[config.mk]
export PLATFORM = asap7
export DESIGN_NAME = fitness_eval_ctrl
export DESIGN_NICKNAME = d
export VERILOG_FILES = /design/src/rtl/fitness_eval_ctrl_pkg.sv /design/src/rtl/fitness_min_tracker.sv /design/src/rtl/fitness_eval_ctrl.sv
export SDC_FILE = /design/constraint.sdc
export NUM_CORES = 1
export LEC_CHECK = 0
export BUFFER_PORTS_ARGS = -buffer_cell BUFx2_ASAP7_75t_R
export CORE_MARGIN = 1.5
export CORE_UTILIZATION = 51
export CORNER = WC
export DETAILED_ROUTE_END_ITERATION = 12
export PLACE_DENSITY = 0.86
export SYNTH_ARGS = -nofsm -noshare
export SYNTH_HDL_FRONTEND = slang
export SYNTH_HIERARCHICAL = 1
export SYNTH_MINIMUM_KEEP_SIZE = 0
export SYNTH_SLANG_ARGS = --single-unit
[constraint.sdc]
# times in ps, capacitances in fF
create_clock -name clk_i -period 750 [get_ports clk_i]
set_input_delay 37.5 -clock clk_i [delete_from_list [all_inputs] [get_ports clk_i]]
set_output_delay 37.5 -clock clk_i [all_outputs]
set_load 3 [all_outputs]
[src/rtl/fitness_eval_ctrl_pkg.sv]
// Shared constants and FSM encoding for the fitness evaluation controller.
package fitness_eval_ctrl_pkg;

    localparam int NUM_PARTICLE_TYPE = 3;
    localparam int DATA_WIDTH        = 4;
    localparam int SELF_FIT_LENGTH   = 10;
    localparam int INDIVIDUAL_LENGTH = 22;
    localparam int POP_SIZE          = 50;
    localparam int IDX_WIDTH         = 8;

    // Interaction matrix is square over the particle types.
    localparam int CFG_DEPTH      = NUM_PARTICLE_TYPE ** 2;
    localparam int CFG_ADDR_WIDTH = 4;

    typedef enum logic [2:0] {
        ST_IDLE     = 3'd0,
        ST_LOAD_CFG = 3'd1,
        ST_STREAM   = 3'd2,
        ST_DRAIN    = 3'd3,
        ST_DONE     = 3'd4
    } state_t;

    // Results are only legitimate while individuals are in flight.
    function automatic logic accepts_results(input state_t s);
        return (s == ST_STREAM) || (s == ST_DRAIN);
    endfunction

endpackage

[src/rtl/fitness_min_tracker.sv]
// Holds the lowest energy seen in the current run and the index that produced it.
module fitness_min_tracker #(
    parameter int ENERGY_WIDTH = 10,
    parameter int IDX_WIDTH    = 8
) (
    input  logic                    clk_i,
    input  logic                    rst_i,
    input  logic                    clear,
    input  logic                    upd_valid,
    input  logic [ENERGY_WIDTH-1:0] upd_energy,
    input  logic [IDX_WIDTH-1:0]    upd_idx,
    output logic [ENERGY_WIDTH-1:0] best_energy,
    output logic [IDX_WIDTH-1:0]    best_idx
);

    // Strict less-than so that on a tie the earlier result is kept.
    always_ff @(posedge clk_i or posedge rst_i) begin
        if (rst_i) begin
            best_energy <= '1;
            best_idx    <= '0;
        end else if (clear) begin
            best_energy <= '1;
            best_idx    <= '0;
        end else if (upd_valid && (upd_energy < best_energy)) begin
            best_energy <= upd_energy;
            best_idx    <= upd_idx;
        end
    end

endmodule

[src/rtl/fitness_eval_ctrl.sv]
// Sequences one evaluation run: load energy tables, stream the population to
// the datapath, collect fitness results and track the run minimum.
module fitness_eval_ctrl #(
    parameter int NUM_PARTICLE_TYPE = 3,
    parameter int DATA_WIDTH        = 4,
    parameter int SELF_FIT_LENGTH   = 10,
    parameter int INDIVIDUAL_LENGTH = 22,
    parameter int POP_SIZE          = 50,
    parameter int IDX_WIDTH         = 8
) (
    input  logic                         clk_i,
    input  logic                         rst_i,
    input  logic                         start_i,
    output logic                         busy_o,
    output logic                         done_o,
    output logic                         cfg_rd_en_o,
    output logic [3:0]                   cfg_addr_o,
    input  logic [DATA_WIDTH-1:0]        cfg_self_i,
    input  logic [DATA_WIDTH-1:0]        cfg_inter_i,
    output logic [DATA_WIDTH-1:0]        self_energy_o,
    output logic [DATA_WIDTH-1:0]        interact_energy_o,
    output logic                         wrSelfEnergyValid_o,
    output logic                         wrInteractEnergyValid_o,
    output logic                         pop_rd_en_o,
    output logic [IDX_WIDTH-1:0]         pop_addr_o,
    input  logic [INDIVIDUAL_LENGTH-1:0] pop_data_i,
    output logic [INDIVIDUAL_LENGTH-1:0] ind_vec_o,
    output logic [IDX_WIDTH-1:0]         ind_idx_o,
    output logic                         ind_valid_o,
    input  logic                         eval_valid_i,
    input  logic [SELF_FIT_LENGTH-1:0]   eval_energy_i,
    input  logic [IDX_WIDTH-1:0]         eval_idx_i,
    output logic                         fit_wr_en_o,
    output logic [IDX_WIDTH-1:0]         fit_wr_addr_o,
    output logic [SELF_FIT_LENGTH-1:0]   fit_wr_data_o,
    output logic [SELF_FIT_LENGTH-1:0]   best_energy_o,
    output logic [IDX_WIDTH-1:0]         best_idx_o,
    output logic                         err_o
);

    import fitness_eval_ctrl_pkg::*;

    localparam int CFG_LAST = NUM_PARTICLE_TYPE * NUM_PARTICLE_TYPE - 1;

    state_t                    state_reg;
    state_t                    state_next;
    logic [CFG_ADDR_WIDTH-1:0] cfg_cnt_reg;
    logic [IDX_WIDTH-1:0]      issue_cnt_reg;
    logic [IDX_WIDTH-1:0]      result_cnt_reg;
    logic                      cfg_vld_reg;
    logic                      self_vld_reg;
    logic                      ind_valid_reg;
    logic [IDX_WIDTH-1:0]      ind_idx_reg;
    logic                      err_reg;

    logic start_run;
    logic last_cfg;
    logic last_issue;
    logic idx_in_range;
    logic result_ok;
    logic result_bad;
    logic results_complete;

    assign start_run    = (state_reg == ST_IDLE) && start_i;
    assign last_cfg     = (cfg_cnt_reg == CFG_ADDR_WIDTH'(CFG_LAST));
    assign last_issue   = (issue_cnt_reg == IDX_WIDTH'(POP_SIZE - 1));
    assign idx_in_range = (eval_idx_i < IDX_WIDTH'(POP_SIZE));
    assign result_ok    = eval_valid_i && accepts_results(state_reg) && idx_in_range;
    assign result_bad   = eval_valid_i && !(accepts_results(state_reg) && idx_in_range);
    // A result landing in the same cycle counts toward completion.
    assign results_complete =
        ((result_cnt_reg + IDX_WIDTH'(result_ok)) >= IDX_WIDTH'(POP_SIZE));

    // State register.
    always_ff @(posedge clk_i or posedge rst_i) begin
        if (rst_i) begin
            state_reg <= ST_IDLE;
        end else begin
            state_reg <= state_next;
        end
    end

    // Next-state decode.
    always_comb begin
        state_next = state_reg;
        case (state_reg)
            ST_IDLE:     if (start_i) state_next = ST_LOAD_CFG;
            ST_LOAD_CFG: if (last_cfg) state_next = ST_STREAM;
            ST_STREAM:   if (last_issue) state_next = ST_DRAIN;
            ST_DRAIN:    if (results_complete) state_next = ST_DONE;
            ST_DONE:     state_next = ST_IDLE;
            default:     state_next = ST_IDLE;
        endcase
    end

    // Config address, issue and result counters; all cleared when a run starts.
    always_ff @(posedge clk_i or posedge rst_i) begin
        if (rst_i) begin
            cfg_cnt_reg    <= '0;
            issue_cnt_reg  <= '0;
            result_cnt_reg <= '0;
        end else if (start_run) begin
            cfg_cnt_reg    <= '0;
            issue_cnt_reg  <= '0;
            result_cnt_reg <= '0;
        end else begin
            if (state_reg == ST_LOAD_CFG) cfg_cnt_reg <= cfg_cnt_reg + 1'b1;
            if (state_reg == ST_STREAM) issue_cnt_reg <= issue_cnt_reg + 1'b1;
            if (result_ok) result_cnt_reg <= result_cnt_reg + 1'b1;
        end
    end

    // Align table-load and issue valids with the 1-cycle memory read latency.
    always_ff @(posedge clk_i or posedge rst_i) begin
        if (rst_i) begin
            cfg_vld_reg   <= 1'b0;
            self_vld_reg  <= 1'b0;
            ind_valid_reg <= 1'b0;
            ind_idx_reg   <= '0;
        end else begin
            cfg_vld_reg   <= cfg_rd_en_o;
            self_vld_reg  <= cfg_rd_en_o && (cfg_addr_o < CFG_ADDR_WIDTH'(NUM_PARTICLE_TYPE));
            ind_valid_reg <= pop_rd_en_o;
            ind_idx_reg   <= pop_addr_o;
        end
    end

    // Sticky protocol error: set wins over the clear at run start.
    always_ff @(posedge clk_i or posedge rst_i) begin
        if (rst_i) begin
            err_reg <= 1'b0;
        end else if (result_bad) begin
            err_reg <= 1'b1;
        end else if (start_run) begin
            err_reg <= 1'b0;
        end
    end

    fitness_min_tracker #(
        .ENERGY_WIDTH (SELF_FIT_LENGTH),
        .IDX_WIDTH    (IDX_WIDTH)
    ) u_min_tracker (
        .clk_i       (clk_i),
        .rst_i       (rst_i),
        .clear       (start_run),
        .upd_valid   (result_ok),
        .upd_energy  (eval_energy_i),
        .upd_idx     (eval_idx_i),
        .best_energy (best_energy_o),
        .best_idx    (best_idx_o)
    );

    assign busy_o      = (state_reg != ST_IDLE);
    assign done_o      = (state_reg == ST_DONE);
    assign cfg_rd_en_o = (state_reg == ST_LOAD_CFG);
    assign cfg_addr_o  = cfg_rd_en_o ? cfg_cnt_reg : '0;
    assign pop_rd_en_o = (state_reg == ST_STREAM);
    assign pop_addr_o  = pop_rd_en_o ? issue_cnt_reg : '0;

    // Data buses are zeroed while their valid is low so reset leaves them quiet.
    assign wrInteractEnergyValid_o = cfg_vld_reg;
    assign wrSelfEnergyValid_o     = self_vld_reg;
    assign interact_energy_o       = cfg_vld_reg ? cfg_inter_i : '0;
    assign self_energy_o           = cfg_vld_reg ? cfg_self_i : '0;

    assign ind_valid_o = ind_valid_reg;
    assign ind_idx_o   = ind_idx_reg;
    assign ind_vec_o   = ind_valid_reg ? pop_data_i : '0;

    assign fit_wr_en_o   = result_ok;
    assign fit_wr_addr_o = result_ok ? eval_idx_i : '0;
    assign fit_wr_data_o = result_ok ? eval_energy_i : '0;

    assign err_o = err_reg;

endmodule

[asap7_excerpts/config.mk]
# Some lines of asap7/config.mk
# A value set with ?= is a default, which the design's own settings replace.
export DONT_USE_CELLS          = *x1p*_ASAP7* *xp*_ASAP7*
export DONT_USE_CELLS          += SDF* ICG*
export IO_PLACER_H             ?= M4
export IO_PLACER_V             ?= M5
export MIN_ROUTING_LAYER       ?= M2
export MIN_CLK_ROUTING_LAYER   ?= M4
export MAX_ROUTING_LAYER       ?= M7
[asap7_excerpts/tech.lef]
# Some lines of asap7/lef/asap7_tech_1x_201209.lef
LAYER M1
  TYPE ROUTING ;
  DIRECTION VERTICAL ;
  PITCH 0.036 ;
  WIDTH 0.018 ;
END M1
LAYER M2
  TYPE ROUTING ;
  DIRECTION HORIZONTAL ;
  WIDTH 0.018 ;
  PITCH 0.045 0.036 ;
END M2
LAYER M3
  TYPE ROUTING ;
  DIRECTION VERTICAL ;
  PITCH 0.036 ;
  WIDTH 0.018 ;
END M3
LAYER M4
  TYPE ROUTING ;
  DIRECTION HORIZONTAL ;
  PITCH 0.048 ;
  WIDTH 0.024 ;
END M4
LAYER M5
  TYPE ROUTING ;
  DIRECTION VERTICAL ;
  PITCH 0.048 ;
  WIDTH 0.024 ;
END M5
LAYER M6
  TYPE ROUTING ;
  DIRECTION HORIZONTAL ;
  PITCH 0.064 ;
  WIDTH 0.032 ;
END M6
LAYER M7
  TYPE ROUTING ;
  DIRECTION VERTICAL ;
  PITCH 0.064 ;
  WIDTH 0.032 ;
  TYPE ROUTING ;
  DIRECTION VERTICAL ;
END M7
# Some lines of asap7/lef/asap7sc7p5t_28_R_1x_220121a.lef
SITE asap7sc7p5t
  CLASS CORE ;
  SIZE 0.054 BY 0.270 ;
END asap7sc7p5t
[asap7_excerpts/setRC.tcl]
# Some lines of asap7/setRC.tcl
# Resistance in kohm and capacitance in fF, per um of wire. Final timing uses extracted values instead.
set_layer_rc -layer M2 -resistance 4.62311E-02 -capacitance 1.84542E-01
set_layer_rc -layer M3 -resistance 3.63251E-02 -capacitance 1.53955E-01
set_layer_rc -layer M4 -resistance 2.03083E-02 -capacitance 1.89434E-01
set_layer_rc -layer M5 -resistance 1.93005E-02 -capacitance 1.71593E-01
set_layer_rc -layer M6 -resistance 1.18619E-02 -capacitance 1.76146E-01
set_layer_rc -layer M7 -resistance 1.25311E-02 -capacitance 1.47030E-01
set_wire_rc -signal -resistance 3.23151E-02 -capacitance 1.73323E-01
set_wire_rc -clock -resistance 5.13971E-02 -capacitance 1.44549E-01
[asap7_excerpts/cells.lib]
/* Parts of the Liberty data used for synthesis and timing (excerpt, values as in the source).
   Cells: for some kinds of gate, the type with the most instances after synthesis. Some cells of
   the worst setup path after synthesis are included. Some of that path's arcs have their delay
   table, with only the index points near the path's slews and loads. Where several tables fit an
   arc's edges, the slowest sets its delay; tables that set no delay on this path are left out. All
   files have the units and conditions of the first. Everything else is left out. */
/* asap7/lib/NLDM/asap7sc7p5t_AO_RVT_SS_nldm_211120.lib.gz */
library (asap7sc7p5t_AO_RVT_SS_nldm_211120) {
  delay_model : table_lookup;
  capacitive_load_unit (1,ff);
  leakage_power_unit : "1pW";
  time_unit : "1ps";
  voltage_unit : "1V";
  nom_temperature : 100;
  nom_voltage : 0.63;
  operating_conditions (PVT_0P63V_100C) {
    process : 1;
    temperature : 100;
    voltage : 0.63;
  }
  lu_table_template (delay_template_7x7_x1) {
    variable_1 : input_net_transition;
    variable_2 : total_output_net_capacitance;
  }
  cell (AO211x2_ASAP7_75t_R) {
    area : 0.23328;
    pin (Y) {
      direction : output;
      function : "(A1 * A2) + (B) + (C)";
      max_capacitance : 92.16;
      timing () {
        related_pin : "B";
        timing_sense : positive_unate;
        timing_type : combinational;
        when : "(A1 * !A2 * !C)";
        cell_rise (delay_template_7x7_x1) {
          index_1 ("10, 20, 40");
          index_2 ("1.44, 2.88");
          values ( \
            "33.8056, 39.5593", \
            "37.3209, 43.0632", \
            "44.8937, 50.6137" \
          );
        }
      }
    }
    pin (A1) {
      direction : input;
      capacitance : 0.843544;
    }
    pin (A2) {
      direction : input;
      capacitance : 0.793978;
    }
    pin (B) {
      direction : input;
      capacitance : 0.768002;
    }
    pin (C) {
      direction : input;
      capacitance : 0.807729;
    }
  }
}
/* asap7/lib/NLDM/asap7sc7p5t_INVBUF_RVT_SS_nldm_220122.lib.gz */
library (asap7sc7p5t_INVBUF_RVT_SS_nldm_211120) {
  lu_table_template (delay_template_7x7_x1) {
    variable_1 : input_net_transition;
    variable_2 : total_output_net_capacitance;
  }
  cell (BUFx6f_ASAP7_75t_R) {
    area : 0.1458;
    pin (Y) {
      direction : output;
      function : "A";
      max_capacitance : 184.32;
      timing () {
        related_pin : "A";
        timing_sense : positive_unate;
        timing_type : combinational;
        cell_rise (delay_template_7x7_x1) {
          index_1 ("10, 20, 40, 80");
          index_2 ("2.88, 5.76");
          values ( \
            "22.4354, 26.2877", \
            "26.0903, 29.8465", \
            "32.6793, 36.4116", \
            "41.9632, 45.89" \
          );
        }
      }
    }
    pin (A) {
      direction : input;
      capacitance : 1.11924;
    }
  }
  cell (INVx1_ASAP7_75t_R) {
    area : 0.04374;
    leakage_power () {
      value : 707.158;
    }
    pin (Y) {
      direction : output;
      function : "!A";
      max_capacitance : 46.08;
    }
    pin (A) {
      direction : input;
      capacitance : 0.578766;
    }
  }
  cell (INVx3_ASAP7_75t_R) {
    area : 0.0729;
    pin (Y) {
      direction : output;
      function : "!A";
      max_capacitance : 92.16;
      timing () {
        related_pin : "A";
        timing_sense : negative_unate;
        timing_type : combinational;
        cell_rise (delay_template_7x7_x1) {
          index_1 ("20, 40, 80");
          index_2 ("2.88, 5.76");
          values ( \
            "16.4988, 22.6516", \
            "22.0196, 30.0672", \
            "29.1648, 40.5314" \
          );
        }
      }
    }
    pin (A) {
      direction : input;
      capacitance : 1.64217;
    }
  }
}
/* asap7/lib/NLDM/asap7sc7p5t_OA_RVT_SS_nldm_211120.lib.gz */
library (asap7sc7p5t_OA_RVT_SS_nldm_211120) {
  lu_table_template (delay_template_7x7_x1) {
    variable_1 : input_net_transition;
    variable_2 : total_output_net_capacitance;
  }
  cell (OA211x2_ASAP7_75t_R) {
    area : 0.11664;
    leakage_power () {
      value : 2244.72;
    }
    pin (Y) {
      direction : output;
      function : "(A1 * B * C) + (A2 * B * C)";
      max_capacitance : 92.16;
      timing () {
        related_pin : "C";
        timing_sense : positive_unate;
        timing_type : combinational;
        when : "(A1 * !A2 * B)";
        cell_rise (delay_template_7x7_x1) {
          index_1 ("5, 10, 20, 40, 80");
          index_2 ("1.44, 2.88");
          values ( \
            "39.4241, 45.93", \
            "40.7108, 47.2193", \
            "42.9382, 49.4566", \
            "46.8606, 53.3155", \
            "53.5698, 60.1713" \
          );
        }
      }
    }
    pin (A1) {
      direction : input;
      capacitance : 0.452518;
    }
    pin (A2) {
      direction : input;
      capacitance : 0.481403;
    }
    pin (B) {
      direction : input;
      capacitance : 0.364942;
    }
    pin (C) {
      direction : input;
      capacitance : 0.375156;
    }
  }
}
/* asap7/lib/NLDM/asap7sc7p5t_SEQ_RVT_SS_nldm_220123.lib */
library (asap7sc7p5t_SEQ_RVT_SS_nldm_220123) {
  lu_table_template (delay_template_7x7) {
    variable_1 : input_net_transition;
    variable_2 : total_output_net_capacitance;
  }
  cell (DFFASRHQNx1_ASAP7_75t_R) {
    area : 0.37908;
    leakage_power () {
      value : 4004.39;
    }
    pin (QN) {
      direction : output;
      function : "IQN";
      max_capacitance : 46.08;
      timing () {
        related_pin : "CLK";
        timing_sense : non_unate;
        timing_type : rising_edge;
        cell_rise (delay_template_7x7) {
          index_1 ("5, 10");
          index_2 ("1.44, 2.88, 5.76");
          values ( \
            "83.5419, 97.0244, 119.339", \
            "85.3986, 98.8772, 121.191" \
          );
        }
      }
    }
    pin (CLK) {
      direction : input;
      capacitance : 0.433982;
    }
    pin (D) {
      direction : input;
      capacitance : 0.527811;
    }
    pin (RESETN) {
      direction : input;
      capacitance : 0.704025;
    }
    pin (SETN) {
      direction : input;
      capacitance : 1.02641;
    }
    ff (IQN,IQNN) {
      clear : "!SETN";
      clocked_on : "CLK";
      next_state : "!D";
      preset : "!RESETN";
    }
  }
}
/* asap7/lib/NLDM/asap7sc7p5t_SIMPLE_RVT_SS_nldm_211120.lib.gz */
library (asap7sc7p5t_SIMPLE_RVT_SS_nldm_211120) {
  lu_table_template (delay_template_7x7_x1) {
    variable_1 : input_net_transition;
    variable_2 : total_output_net_capacitance;
  }
  cell (AND2x2_ASAP7_75t_R) {
    area : 0.08748;
    leakage_power () {
      value : 2258.46;
    }
    pin (Y) {
      direction : output;
      function : "(A * B)";
      max_capacitance : 92.16;
    }
    pin (A) {
      direction : input;
      capacitance : 0.447496;
    }
    pin (B) {
      direction : input;
      capacitance : 0.490388;
    }
  }
  cell (OR3x1_ASAP7_75t_R) {
    area : 0.08748;
    pin (Y) {
      direction : output;
      function : "(A) + (B) + (C)";
      max_capacitance : 46.08;
      timing () {
        related_pin : "C";
        timing_sense : positive_unate;
        timing_type : combinational;
        cell_fall (delay_template_7x7_x1) {
          index_1 ("40, 80");
          index_2 ("2.88, 5.76");
          values ( \
            "64.4735, 79.9924", \
            "70.8082, 86.4769" \
          );
        }
      }
    }
    pin (A) {
      direction : input;
      capacitance : 0.549179;
    }
    pin (B) {
      direction : input;
      capacitance : 0.510903;
    }
    pin (C) {
      direction : input;
      capacitance : 0.511424;
    }
  }
}
# The excerpt's cells in the synthesized netlist
# lib_cell count area_um2
set synth_cells_by_type {}
lappend synth_cells_by_type {AND2x2 64 5.599}
lappend synth_cells_by_type {DFFASRHQNx1 53 20.091}
lappend synth_cells_by_type {INVx1 51 2.231}
lappend synth_cells_by_type {OA211x2 21 2.449}
lappend synth_cells_by_type {OR3x1 14 1.225}
lappend synth_cells_by_type {AO211x2 12 2.799}
lappend synth_cells_by_type {BUFx6f 4 0.583}
lappend synth_cells_by_type {INVx3 1 0.073}
lappend synth_cells_by_type {{other types (31)} 135 13.793}
lappend synth_cells_by_type {{all cells} 355 48.843}

# Worst setup path after synthesis, arc by arc
# OpenSTA, ideal clock, no wires.
dict set report synth_path_start {
  path_kind {flip-flop to flip-flop}
  launch_clk_at_ps 0.0
}
# lib_cell arc edges in_slew_ps fanout output_load_fF arc_delay_ps
set synth_arcs {}
lappend synth_arcs {DFFASRHQNx1 {CLK -> QN} {rise -> rise} 0.0 5 3.52 100.2}
lappend synth_arcs {INVx2 {A -> Y} {rise -> fall} 70.8 4 2.05 24.9}
lappend synth_arcs {OR4x1 {D -> Y} {fall -> fall} 26.4 4 2.49 74.4}
lappend synth_arcs {OR3x1 {C -> Y} {fall -> fall} 40.8 4 4.04 70.9}
lappend synth_arcs {INVx3 {A -> Y} {fall -> rise} 50.8 10 5.63 32.5}
lappend synth_arcs {BUFx2 {A -> Y} {rise -> rise} 39.3 11 7.78 58.0}
lappend synth_arcs {OA211x2 {C -> Y} {rise -> rise} 60.6 1 0.59 46.5}
lappend synth_arcs {BUFx3 {A -> Y} {rise -> rise} 17.3 10 5.29 35.5}
lappend synth_arcs {BUFx6f {A -> Y} {rise -> rise} 31.2 10 3.75 30.9}
lappend synth_arcs {OA211x2 {C -> Y} {rise -> rise} 15.8 1 0.76 38.9}
lappend synth_arcs {AO211x2 {B -> Y} {rise -> rise} 18.0 1 0.53 33.0}
dict set report synth_path_end {
  t_arrival_ps 545.5
  t_required_ps 715.2
  slack_ps 169.7
}

==> run summary <==
status: complete, no violations
Post-synth top cells: AND2x2, DFFASRHQNx1, INVx1
most area-consuming cells after synthesis: DFFASRHQNx1, AND2x2, AO211x2
worst hold margin: 11.6 ps
Die ar.: 163 sq um
post-synthesis sequential area ratio: 41.1%
MaxCap Viol Count: 0
post-synth cell types: 39
first-pass GRT wire length: 1880 microns
headroom to the max-slew limit: 26.9%
initial detailed-routing violation count: 139
WP data arrival: 678 ps
CP endpoint kind: flop
Post-synth ARST share: 100%
Setup Skew: 10.7 ps
Final Hold Fails: 0
Detail Placement HPWL: 992 microns
Synth top area share: 41.1%
final worst path period share: 83.2%
via count: 3932
worst path required time: 804 ps
ANT nets after route: 0
Longest Clk Path Bufs: 2
synth warn: 33
cell taking the most area after synthesis: DFFASRHQNx1
kind of critical path: reg -> reg
WL/cell: 1.95 microns
GR peak layer: M2
synthesized area per cell: 0.138 sq um
number of synthesized register bits: 53
Area Overhead vs Synth: 29.0%
final setup fails: 0
startpoint types: flop
I/O Buffers: 144
TNS Setup: 0 ps
Residual DRC: 0
vias in the first global route: 3652
fin area: 63.0 sq um
Num CTS Buffers: 5
global route overflow: 0
row count: 35
Hold Path Depth: 3
static leakage: 774 nW
fraction of layout cells with a size suffix above 1: 53.1%
CTS tree: built
R2R cell count: 7
total power: 292 uW
drt pass-1 iters: 3
Routed M2 length: 415 microns
H-tree depth: 2
total core area: 92.4 sq um
M4 wire length: 141 microns
vias per cell: 6.38
synthesized cell area: 48.8 sq um
worst-path fanout max: 20
num ports: 147
most frequent cell after synthesis: AND2x2
gr usage total: 8.76%
Biggest register: u_min_tracker/best_energy
M2 Track Usage GR: 19.4%
Area after DPL: 62.2 sq um
clock-pin slew on the worst setup and hold paths: 72 ps
class of the worst hold path: in -> reg
Syn Inst Count: 355
RD Place Congestion: 0.558
Final min period: 624 ps
maximum clock rate: 1600 MHz
M3 wire len: 570 microns
Die Height: 12.8 microns
RSZ-0062 raised after global routing: false
Starting Density: 52.9%
Worst R2R Setup Slack: 126 ps
Root Buffer: BUFx2
Main synth FF type: DFFASRHQNx1
Power Density: 4640 nW/um^2
max reg flops: 10
fill count: 492
CTS sink cnt: 53
largest net degree at the start of global routing: 36
GR Layer Usage M3: 17.6%
VDD IR max: 0.00170 V
Slew Viols, Final: 0
worst slew pin tran: 234 ps
Die W: 12.8 microns
WL final: 1200 microns
Skew-Pair Late Insertion Delay: 88 ps
ANT cells: 0
Layout Nets: 597
routing usage on M4: 2.35%
Post-CTS Resized: 0
-- placed cells by master, fill, tap and decap left out, types with 2 or more instances in the layout --
cell type and count:
NOR2x1 17, OR3x1 14, NAND2x1 7, TIELOx1 2
OA211x2 21, AND2x2 64, AO211x2 12, INVx2 4
OA22x2 4, AOI211x1 2, INVx1 50, OA21x2 4
OAI21x1 8, OA31x2 2, XNOR2x2 4, OR4x1 4
AND4x1 5, AND3x1 16, AO21x1 13, BUFx2 158
DFFASRHQNx1 53, OR2x2 9, AO22x1 3, TIEHIx1 53
OAI22x1 2, XOR2x2 3
-- cell families (layout without fill, tap and decap cells) --
kind of cell	Yosys count	after routing	synth area share [%]
simple gates	141	141	26.1
buf+inv	75	214	8.69
compound gates	74	74	20.9
flops	53	53	41.1
xor+xnor	8	8	2.66
other cells	3	55	0.269
fa+ha+maj	1	1	0.269
-- critical path, cell delays in order, from the launching register on --
cell and delay (ps):
DFFASRHQNx1 127, INVx2 31, OR4x1 79, OR3x1 74, INVx3 51, OA211x2 86
OAI21x1 101, AOI211x1 32
-- timing repair --
action | 4_1_cts | 5_1_grt
setup buffers | 0 | 0
hold endpoints to repair | 14 | 0
hold buffers | 3 | 0
-- through the flow --
stage,worst slack [ps],instances,util [%]
floorplan,170,407,-
global placement,168,605,67.3
detailed placement,145,605,67.3
CTS,132,616,68.2
global route,106,616,68.2
finish,126,616,68.2
-- layout make-up --
type                       instances  area, sq um  area share, %
clock buffer                       7        0.510          0.810
clock inverter                     1       0.0875          0.139
inverter                          55         2.49           3.96
multi-input combinational        224         24.4           38.7
sequential                        53         20.1           31.9
tap                               70         2.04           3.24
tie                               55         2.41           3.82
timing repair buffer             151         11.0           17.5
-- path summary, 6_finish.rpt --
path,start,endpoint
setup reg to reg,state_reg[2],u_min_tracker/best_idx[3]
hold reg to reg,cfg_cnt_reg[3],wrSelfEnergyValid_o
max in group asynchronous,rst_i,u_min_tracker/best_energy[4]
min in group asynchronous,rst_i,u_min_tracker/best_idx[1]
hold / removal,start_i,state_reg[1]
setup / recovery,state_reg[2],u_min_tracker/best_idx[3]
-- layer usage --
metal  part of all wire, %  vias up
M7                       0        -
M5                     6.2        0
M1                       -     1492
M2                      35     2045
M3                      47      318
M6                       0        0
M4                      12       77
-- power breakdown --
group | switching, mW | leakage (nW) | internal [mW]
sequential | 0.0200 | 114 | 0.0784
combinational | 0.0886 | 652 | 0.0767
clock | 0.0198 | 8.01 | 0.00799
total | 0.128 | 774 | 0.163
No activity file was read; power rests on OpenSTA's default activity.
